--- config.mk ---
export PLATFORM = ihp-sg13g2
export DESIGN_NAME = adc_drdy_monitor
export DESIGN_NICKNAME = d
export VERILOG_FILES = /design/src/rtl/adc_drdy_monitor.sv
export SDC_FILE = /design/constraint.sdc
export NUM_CORES = 1
export LEC_CHECK = 0
export ABC_CLOCK_PERIOD_IN_PS = 3090
export BUFFER_PORTS_ARGS = -buffer_cell sg13g2_buf_2
export CORE_UTILIZATION = 57
export DETAILED_ROUTE_END_ITERATION = 10
export PLACE_DENSITY = 0.89
export SLEW_MARGIN = 20
export SYNTH_ARGS = -nofsm -noshare
export SYNTH_HDL_FRONTEND = slang
export SYNTH_SLANG_ARGS = --single-unit
--- constraint.sdc ---
create_clock -name clk -period 3.09 [get_ports clk]
set_clock_uncertainty 0.15 [all_clocks]
set_input_delay 0.1545 -clock clk [delete_from_list [all_inputs] [get_ports clk]]
set_output_delay 0.1545 -clock clk [all_outputs]
set_load 0.03 [all_outputs]
--- src/rtl/adc_drdy_monitor.sv ---
// Multi-channel ADC data-ready monitor: synchronizes and debounces active-low DRDY pins,
// emits one pulse per accepted falling edge, counts frames and flags missing frames.
module adc_drdy_monitor #(
  parameter int unsigned N_CH        = 8,
  parameter int unsigned SYNC_STAGES = 2,
  parameter int unsigned FILT_LEN    = 1,
  parameter int unsigned TO_W        = 16,
  parameter int unsigned CNT_W       = 16
) (
  input  logic                    clk,
  input  logic                    rst,
  input  logic [N_CH-1:0]         drdy_n_async,
  input  logic [N_CH-1:0]         enable,
  input  logic [TO_W-1:0]         timeout_cycles,
  input  logic                    clear_stats,
  output logic [N_CH-1:0]         drdy_fall_pulse,
  output logic [N_CH-1:0]         armed,
  output logic [N_CH-1:0]         timeout_flag,
  output logic [N_CH*CNT_W-1:0]   frame_cnt
);

  localparam int unsigned FC_W = (FILT_LEN > 1) ? $clog2(FILT_LEN) : 1;
  localparam int unsigned WARM = SYNC_STAGES + FILT_LEN;
  localparam int unsigned WU_W = $clog2(WARM + 1);

  logic [N_CH-1:0][SYNC_STAGES-1:0] sync_q, sync_d;
  logic [N_CH-1:0]                  filt_q, filt_d;
  logic [N_CH-1:0][FC_W-1:0]        fcnt_q, fcnt_d;
  logic [WU_W-1:0]                  warm_q, warm_d;
  logic [N_CH-1:0]                  armed_q, armed_d;
  logic [N_CH-1:0]                  pulse_q, pulse_d;
  logic [N_CH-1:0]                  flag_q, flag_d;
  logic [N_CH-1:0][TO_W-1:0]        to_q, to_d;
  logic [N_CH-1:0][CNT_W-1:0]       cnt_q, cnt_d;
  logic                             to_en_c;
  logic [TO_W-1:0]                  to_last_c;

  // Next-state logic; every channel is evaluated identically and independently.
  always_comb begin
    warm_d    = (warm_q != '0) ? warm_q - WU_W'(1) : warm_q;
    to_en_c   = (timeout_cycles != '0);
    to_last_c = timeout_cycles - TO_W'(1);
    sync_d    = sync_q;
    filt_d    = filt_q;
    fcnt_d    = '0;
    armed_d   = '0;
    pulse_d   = '0;
    flag_d    = flag_q;
    to_d      = '0;
    cnt_d     = cnt_q;
    for (int unsigned i = 0; i < N_CH; i++) begin
      sync_d[i] = {sync_q[i][SYNC_STAGES-2:0], drdy_n_async[i]};

      // A new level is accepted only after it has differed from filt for FILT_LEN cycles.
      if (sync_q[i][SYNC_STAGES-1] != filt_q[i]) begin
        if (fcnt_q[i] == FC_W'(FILT_LEN - 1)) begin
          filt_d[i] = sync_q[i][SYNC_STAGES-1];
        end else begin
          fcnt_d[i] = fcnt_q[i] + FC_W'(1);
        end
      end

      armed_d[i] = enable[i] && (armed_q[i] || ((warm_q == '0) && filt_q[i]));
      pulse_d[i] = armed_q[i] && enable[i] && filt_q[i] && !filt_d[i];

      if (pulse_d[i] || !armed_q[i] || !to_en_c) begin
        to_d[i] = '0;
      end else if (to_q[i] != '1) begin
        to_d[i] = to_q[i] + TO_W'(1);
      end else begin
        to_d[i] = to_q[i];
      end

      if (to_en_c && armed_q[i] && !pulse_d[i] && (to_q[i] == to_last_c)) begin
        flag_d[i] = 1'b1;
      end
      cnt_d[i] = cnt_q[i] + CNT_W'(pulse_d[i]);

      // Clearing statistics takes priority over a coincident pulse.
      if (clear_stats) begin
        cnt_d[i]  = '0;
        flag_d[i] = 1'b0;
      end
    end
  end

  always_ff @(posedge clk) begin
    if (rst) begin
      sync_q  <= '1;
      filt_q  <= '1;
      fcnt_q  <= '0;
      warm_q  <= WU_W'(WARM);
      armed_q <= '0;
      pulse_q <= '0;
      flag_q  <= '0;
      to_q    <= '0;
      cnt_q   <= '0;
    end else begin
      sync_q  <= sync_d;
      filt_q  <= filt_d;
      fcnt_q  <= fcnt_d;
      warm_q  <= warm_d;
      armed_q <= armed_d;
      pulse_q <= pulse_d;
      flag_q  <= flag_d;
      to_q    <= to_d;
      cnt_q   <= cnt_d;
    end
  end

  assign drdy_fall_pulse = pulse_q;
  assign armed           = armed_q;
  assign timeout_flag    = flag_q;
  assign frame_cnt       = cnt_q;

endmodule

==> results of run 1 <==
-- cell families after synthesis --
| family | Yosys count | share of synthesized area, % |
|---|---|---|
| buffers and inverters | 337 | 9.44 |
| xor gates and xnor gates | 300 | 13.2 |
| muxes | 20 | 1.10 |
| DFF | 314 | 46.5 |
| AOI/OAI and AO/OA | 164 | 4.81 |
| other | 2 | 0.0439 |
| and+or+nand+nor | 917 | 24.9 |
-- cell usage in the layout, fill, tap and decap left out, types with 19 or more instances in the layout --
master,instances
a21oi_1,76
and2_1,28
and4_1,30
buf_1,77
buf_16,41
buf_2,186
dfrbpq_1,314
inv_1,66
mux2_1,20
nand2_1,119
nand2b_1,29
nand3_1,123
nand4_1,81
nor2_1,322
nor2b_1,28
nor3_1,47
nor4_1,19
o21ai_1,62
or2_1,29
tiehi,314
xnor2_1,158
xor2_1,142
-- final cells by class --
| cell class | instances | area (µm²) | share of cell area, % |
|---|---|---|---|
| clock buffer | 50 | 2070 | 5.57 |
| inverter | 66 | 359 | 0.965 |
| multi-input combinational | 1401 | 14500 | 39.0 |
| sequential | 314 | 15400 | 41.3 |
| tie | 322 | 2340 | 6.28 |
| timing repair buffer | 281 | 2540 | 6.82 |
-- layer usage --
metal / vias to the layer above / share of wire (%) / track usage, %
Metal5: - / 0.28 / 0
Metal4: 27 / 8.6 / 1.30
Metal3: 778 / 40 / 15.6
Metal2: 6568 / 51 / 28.4
Metal1: 7349 / - / -
-- worst register-to-register path, stage delays in order, from the launching register on --
cell	delay [ns]
dfrbpq_1	0.27
nand3_1	0.21
nor4_2	0.27
nand4_1	0.40
nor4_2	0.27
nand4_1	0.19
xor2_1	0.14
nor2_2	0.05
-- metrics by stage --
stage | hold WS [ns] | util [%] | instances | power, µW | cell area, µm²
detailed placement | 0.121 | 60.9 | 2366 | 5820 | 34900
global route | 0.0256 | 65.0 | 2434 | 9300 | 37200
finish | 0.0521 | 65.0 | 2434 | 9100 | 37200
global placement | 0.120 | 60.9 | 2366 | 5810 | 34900
floorplan | 0.0913 | - | 2374 | 5760 | 35400
CTS | 0.0217 | 65.0 | 2434 | 9110 | 37200
-- report_power, final --
part	total [µW]	internal [µW]	switching, µW
logic	299	98.0	201
registers	5500	5490	10.7
clock network	3300	2130	1160
-- what timing repair did --
action                                 in CTS  in global routing
setup buffers                               0                  0
endpoints found under the hold margin      28                  0
hold buffers                               18                  0
-- flip-flops by register name (all words and copies together) (netlist names) --
| name | flops |
|---|---|
| sync_q | 8 |
| timeout_flag | 8 |
| frame_cnt | 128 |
| drdy_fall_pulse | 8 |
| sync_d | 8 |
| to_q | 128 |
| armed | 8 |
| fcnt_q | 8 |
| filt_q | 8 |
| warm_q | 2 |
-- how the worst min path moves through the flow --
stage	endpoint	slack (ns)	startpoint
after CTS	timeout_flag[2]	0.02	timeout_cycles[6]
after global routing	timeout_flag[2]	0.03	timeout_cycles[6]
after global placement	sync_q[9]	0.12	sync_d[9]
after floorplan	armed[1]	0.09	enable[1]
after detailed placement	sync_q[15]	0.12	sync_d[15]
final	timeout_flag[2]	0.05	timeout_cycles[6]
==> impl_metrics.yaml, run 1 <==
outcome:
  outcome: "completed"
floorplanning:
  start_util_pct: 57.7
  fp.coreArea_um2: 57300
  die_x_um: 276
  io_pins: 187
  taps: 0
  die_area_um2: 76100
  fp-row-count: 63
  die_y_um: 276
placed_design:
  io_buffers: 186
  post-place-ws_ns: 0.884
  gp_congestion: 0.587
  dp_hpwl_um: 50000
timing:
  tns_ns: 0
  finalWorstSetupSlack_ns: 0.993
  drv_slew: 0
  slew_headroom_pct: 75.1
  setup_viol_count_final: 0
  fin_crit_ns: 2.10
  fin_crit_sh_pct: 67.9
  finalHoldViolCount: 0
  drv_fanout: 0
  worstMarginPinSlew_ns: 0.625
  grt_setup_unrepaired: "no"
  clock.fmax_ghz: 0.477
drt:
  vias: 14722
  wl_metal3_um: 25700
  route.metal4.wl_um: 5580
  metal2_length_um: 33200
  route.final.wire_length_um: 64600
  firstDrtPassIters: 5
  post_drt_via_cell_ratio: 6.05
  drt_iter0_markers: 1206
  drc_errors: 0
  antenna_left: 0
  routedWlPerCell_um: 26.5
pwr:
  cellPowerDensity_nw_per_um2: 245
  ir_drop_mv: 5.53
  leakage_uw: 1.47
clocking:
  clock-sinks: 314
  h-tree-depth: 3
  clockBufferDepth: 3
  cts_tree: "done"
  clk_latency_ns: 0.32
  cts_made_buffers: 49
  cts-resized-gates: 0
  clockRootBuffer: "buf_8"
  cts.clk_slew.worst_paths_ns: 0.03
setup_path:
  critPathCapture: "frame_cnt[127]"
  crit_start: "enable[7]"
  worstPathRequired_ns: 3.12
  crit_slowest_cell: "nand4_1"
  path_buf_inv: 2
  arrival_ns: 2.12
  critPathKind: "primary input to register"
  cp_common_cell: "nand3_1"
  crit_chain: "dlygate4sd3_1, buf_2, nand3_1, nor3_2, nand4_1, nor4_2, nand3_1, xor2_1, nor2_1"
  slowest_delay_ns: 0.46
  r2r_cells: 7
  path_depth: 9
  cp-start-kind: "primary input"
  worstSetupEndpointType: "register"
  critical-path-top-delay-family: "simple AND/OR/NAND/NOR gates"
  rrSetupSlack_ns: 1.02
  r2r_start: "armed[6]"
  r2r-end: "frame_cnt[111]"
  crit_fanout: 6
layout:
  diodes: 0
  area_growth_pct: 12.6
  fin_nets: 2470
  layout-drive-gt1-share_pct: 10.8
  fillers: 2702
global_route:
  grt_remaining_overflow: 0
  grt_usage_pct: 11.0
  grt_max_degree: 9
  grt_pass1_wl_um: 99900
  grt_antenna_before_repair: 0
  grt_pass1_vias: 14282
synth:
  ys_types: 36
  synthTopCellsByCount: "nor2_1 (322), dfrbpq_1 (314), buf_1 (162)"
  synth_ff_type: "dfrbpq_1"
  yosysMostFrequentCell: "nor2_1"
  yosysTopAreaCell: "dfrbpq_1"
  ys_seq_area_share_pct: 46.5
  synth_area_leaders: "dfrbpq_1 (47%), nor2_1 (7.1%), xnor2_1 (6.9%)"
  yosysWarnings: 1
  synth_area_um2: 33100
  synth_cells: 2054
  yosys_register_bits: 314
  synth.avg_cell_area_um2: 16.1
  synth_top_area_share_pct: 46.5
hold_path:
  hold_class: "primary input to register"
  holdPathStages: 4
job:
  drv_cap: 0
No activity file was read; power rests on OpenSTA's default activity.
==> run 2, diff against run 1 <==
- ABC_CLOCK_PERIOD_IN_PS: 3090 -> 1890
- CORE_UTILIZATION: 57 -> 54
- PLACE_DENSITY: 0.89 -> 0.88
- clock period: 3.09 -> 1.89 ns (I/O delays scaled with it)
==> impl_metrics.yaml, run 2 (same netlist as run 1, synthesis figures left out) <==
layout:
  layout-drive-gt1-share_pct: 11.5
  post-route-util_pct: 62.3
  diodes: 0
  area_growth_pct: 14.3
  final_cell_mix: "nor2_1 (322), dfrbpq_1 (314), tiehi (314), buf_2 (201), xnor2_1 (158)"
  fillers: 2968
  fin_nets: 2531
  final_common_cell: "nor2_1"
pwr:
  leakage_uw: 1.64
  ir_drop_mv: 32.1
  intPower_uw: 12600
  switching_share_pct: 15.4
  clockPowerShare_pct: 36.4
  cellPowerDensity_nw_per_um2: 396
  p_sw_uw: 2300
  power_frac_comb_pct: 3.4
  power_frac_seq_pct: 60.2
timing:
  drv_slew: 0
  clock.fmax_ghz: 0.529
  hold_slack_ns: 0.0270
  drv_fanout: 0
  slew_headroom_pct: 79.7
  finalWorstSetupSlack_ns: -0.0000913
  setup_viol_count_final: 1
  fin_crit_sh_pct: 100
  tns_ns: -0.0000913
  finalHoldViolCount: 0
  worstMarginPinSlew_ns: 0.509
  fin_crit_ns: 1.89
global_route:
  grt_antenna_before_repair: 0
  grt_remaining_overflow: 0
  grt_pass1_wl_um: 101000
  grt_max_degree: 9
  grt_usage_pct: 10.6
  grt_pass1_vias: 14135
floorplanning:
  fp-row-count: 65
  io_pins: 187
  die_x_um: 282
  fp.coreArea_um2: 60600
  taps: 0
  die_area_um2: 79800
  start_util_pct: 54.5
  die_y_um: 282
clocking:
  clockBufferDepth: 3
  clock-sinks: 314
  cts.clk_slew.worst_paths_ns: 0.03
  cts_tree: "done"
  clk_latency_ns: 0.32
  h-tree-depth: 3
  clockRootBuffer: "buf_8"
  cts_made_buffers: 49
drt:
  post_drt_via_cell_ratio: 5.96
  firstDrtPassIters: 5
  vias: 14875
  routedWlPerCell_um: 26.5
  drt_iter0_markers: 1135
  route.final.wire_length_um: 66200
  antenna_left: 0
  drc_errors: 0
hold_path:
  hold_class: "primary input to register"
  hold_path.startpoint: "clear_stats"
setup_path:
  crit_fanout: 6
  r2r_start: "to_q[65]"
  crit_slowest_cell: "dlygate4sd3_1"
  worstPathRequired_ns: 1.92
  crit_start: "timeout_cycles[7]"
  slowest_delay_ns: 0.36
  cp-start-kind: "primary input"
  critPathKind: "primary input to register"
  arrival_ns: 1.92
  worstSetupEndpointType: "register"
  crit_chain: "dlygate4sd3_1, buf_2, nor4_2, nand3_1, buf_1, buf_1, o21ai_1, nand2_1, xnor2_1, nand4_1, o21ai_1"
placed_design:
  gp_congestion: 0.539
  io_buffers: 186
  post-place-ws_ns: 0.00261
  dp_hpwl_um: 50800
outcome:
  violations: "setup timing"
  outcome: "finished, violations left"
job:
  drv_cap: 0
[run 2: changes by cell type in the layout (fill, tap and decap cells not counted), sizes merged]
cell         delta
buf            +59
dlygate4sd3     +2
[run 2: layout make-up]
class / count / area [µm²] / share of cell area [%]
sequential: 314 / 15400 / 40.7
tie: 322 / 2340 / 6.18
multi-input combinational: 1401 / 14500 / 38.5
inverter: 66 / 359 / 0.951
timing repair buffer: 342 / 3100 / 8.20
clock buffer: 50 / 2070 / 5.48
[run 2: worst max-delay path, delay by kind of cell]
family / cells / cell delay, ns
compound gates: 2 / 0.26
xor+xnor: 1 / 0.13
buf+inv: 4 / 0.66
simple gates: 4 / 0.76
[run 2: worst paths after layout]
check	depth (start not counted)	end	slack [ns]
min	6	timeout_flag[1]	0.03
max	11	timeout_flag[6]	-0.00009
min reg2reg	1	sync_q[3]	0.13
max reg2reg	7	to_q[65]	0.12
[run 2: what timing repair did]
item	4_1_cts	5_1_grt
endpoints found under the hold margin	35	1
hold buffers	19	1
gates resized for setup	0	4
setup endpoints to repair	0	36
setup buffers	0	12
[run 2: stage by stage]
| step | cells | area [µm²] | power [µW] |
|---|---|---|---|
| after detailed placement | 2413 | 35300 | 9530 |
| after global placement | 2413 | 35300 | 9520 |
| after global routing | 2495 | 37800 | 15300 |
| after CTS | 2482 | 37700 | 15000 |
| after floorplan | 2374 | 35400 | 9420 |
| final | 2495 | 37800 | 15000 |
[run 2: layer usage]
| metal | share of wire [%] | vias to the layer above | GRT usage (%) | wire length (µm) |
|---|---|---|---|---|
| Metal5 | 0.018 | - | 0 | 12 |
| Metal4 | 6.4 | 4 | 0.614 | 4220 |
| Metal3 | 40 | 623 | 14.9 | 26400 |
| Metal2 | 54 | 6758 | 28.4 | 35500 |
| Metal1 | - | 7490 | - | - |
[run 2: power by group through the flow]
stage	Clock, µW	Combinational, µW	Sequential [µW]
floorplan	0	351	9070
global placement	0	449	9070
detailed placement	0	459	9070
CTS	5480	487	9000
global route	5730	564	8990
finish	5440	513	9000
==> run 3, diff against run 2 <==
--- a/config.mk
+++ b/config.mk
@@ -8,7 +8,7 @@
 export ABC_CLOCK_PERIOD_IN_PS = 1890
 export BUFFER_PORTS_ARGS = -buffer_cell sg13g2_buf_2
-export CORE_UTILIZATION = 54
+export CORE_UTILIZATION = 25
 export DETAILED_ROUTE_END_ITERATION = 10
-export PLACE_DENSITY = 0.88
+export PLACE_DENSITY = 0.52
 export SLEW_MARGIN = 20
 export SYNTH_ARGS = -nofsm -noshare
==> constraint.sdc (replaced) <==
create_clock -name clk -period 1.89 [get_ports clk]
set_clock_uncertainty 0.15 [all_clocks]
set_input_delay 0.189 -clock clk [delete_from_list [all_inputs] [get_ports clk]]
set_output_delay 0.189 -clock clk [all_outputs]
set_load 0.03 [all_outputs]
==> impl_metrics.yaml, run 3 (same netlist as run 1, synthesis figures left out) <==
job:
  drv_cap: 0
floorplanning:
  die_y_um: 399
  die_area_um2: 159000
  fp.coreArea_um2: 130000
  io_pins: 187
  fp-row-count: 95
  start_util_pct: 25.4
  die_x_um: 399
  taps: 0
outcome:
  outcome: "completed"
layout:
  multiInputGateArea_um2: 14500
  area_growth_pct: 16.6
  final_cell_mix: "nor2_1 (322), dfrbpq_1 (314), tiehi (314), buf_2 (207), xnor2_1 (158)"
  regArea_um2: 15400
  final_common_cell: "nor2_1"
  diodes: 0
  layout-drive-gt1-share_pct: 12.0
  fin_nets: 2581
  fillers: 8756
timing:
  fin_crit_sh_pct: 94.9
  fin_crit_ns: 1.79
  slew_headroom_pct: 83.5
  drv_fanout: 0
  grt_setup_unrepaired: "no"
  setup_viol_count_final: 0
  finalHoldViolCount: 0
  drv_slew: 0
  clock.fmax_ghz: 0.557
  hold_slack_ns: 0.129
  worstMarginPinSlew_ns: 0.413
clocking:
  clk_latency_ns: 0.28
  cts-resized-gates: 0
  cts_made_buffers: 49
  cts.clk_slew.worst_paths_ns: 0.02
  h-tree-depth: 3
  clockBufferDepth: 3
  cts_tree: "done"
  clockRootBuffer: "buf_16"
  clock-sinks: 314
drt:
  route.final.wire_length_um: 70200
  drc_errors: 0
  metal2_length_um: 35200
  route.metal4.wl_um: 966
  antenna_left: 0
  routedWlPerCell_um: 27.6
  post_drt_via_cell_ratio: 5.42
  wl_metal3_um: 33900
  vias: 13794
  firstDrtPassIters: 5
  drt_iter0_markers: 640
setup_path:
  critPathKind: "primary input to register"
  slowest_delay_ns: 0.37
  crit_chain: "dlygate4sd3_1, buf_2, nand3_1, nor3_2, nand4_1, buf_1, nor4_2, nand3_1, xor2_1, nor2_1"
  cp-start-kind: "primary input"
  critical-path-top-delay-family: "simple AND/OR/NAND/NOR gates"
  worstSetupEndpointType: "register"
  crit_slowest_cell: "dlygate4sd3_1"
  arrival_ns: 1.80
  worstPathRequired_ns: 1.90
  cp_common_cell: "nand3_1"
  path_buf_inv: 3
  crit_fanout: 6
global_route:
  grt_usage_pct: 5.67
  grt_pass1_vias: 14014
  grt_max_degree: 9
  grt_pass1_wl_um: 103000
  grt_remaining_overflow: 0
  grt_antenna_before_repair: 0
placed_design:
  io_buffers: 186
  dp_hpwl_um: 55800
  gp_congestion: 0.483
pwr:
  leakage_uw: 5.88
  cellPowerDensity_nw_per_um2: 401
  ir_drop_mv: 6.70
  p_total_uw: 15500
hold_path:
  hold_class: "register to register"
-- run 3: per-stage QoR --
stage / setup TNS [ns] / cell area (µm²) / setup slack, ns / utilization, % / std cells
after global routing: 0 / 38600 / 0.000384 / 29.6 / 2545
after floorplan: 0 / 35400 / 0.145 / - / 2374
after global placement: -0.169 / 36000 / -0.0641 / 27.6 / 2471
after CTS: 0 / 38500 / 0.0609 / 29.5 / 2537
final: 0 / 38600 / 0.0959 / 29.6 / 2545
after detailed placement: -0.165 / 36000 / -0.0697 / 27.6 / 2471
-- run 3: final cells by class --
class	count	share of cell area, %
repair buffers	392	9.51
inverters	66	0.932
clock buffers	50	5.88
flip-flops and latches	314	39.9
multi-input cells	1401	37.7
tie cells	322	6.06
-- run 3: what timing repair did --
| item | in CTS | in global routing |
|---|---|---|
| hold buffers | 16 | 0 |
| endpoints found under the setup margin | 0 | 6 |
| setup buffers | 0 | 8 |
| hold endpoints to repair | 25 | 0 |
-- run 3: power breakdown --
part | switching, µW | internal [µW]
Combinational | 342 | 183
Sequential | 13.2 | 8980
Clock | 2080 | 3850
Total | 2440 | 13000
-- run 3: path summary, 6_finish.rpt --
path | start | to | slack (ns) | depth (start not counted)
worst min register to register | sync_d[11] | sync_q[11] | 0.13 | 1
worst min-delay path | sync_d[11] | sync_q[11] | 0.13 | 1
worst max-delay path | enable[7] | frame_cnt[127] | 0.1 | 10
worst max register to register | to_q[82] | to_q[84] | 0.25 | 7
-- run 3: routing by layer --
layer,GRT usage (%),part of all wire [%],vias to the layer above
Metal1,-,-,7583
Metal3,10.2,48,179
Metal2,12.7,50,6028
Metal5,0,0.090,-
Metal4,0,1.4,4
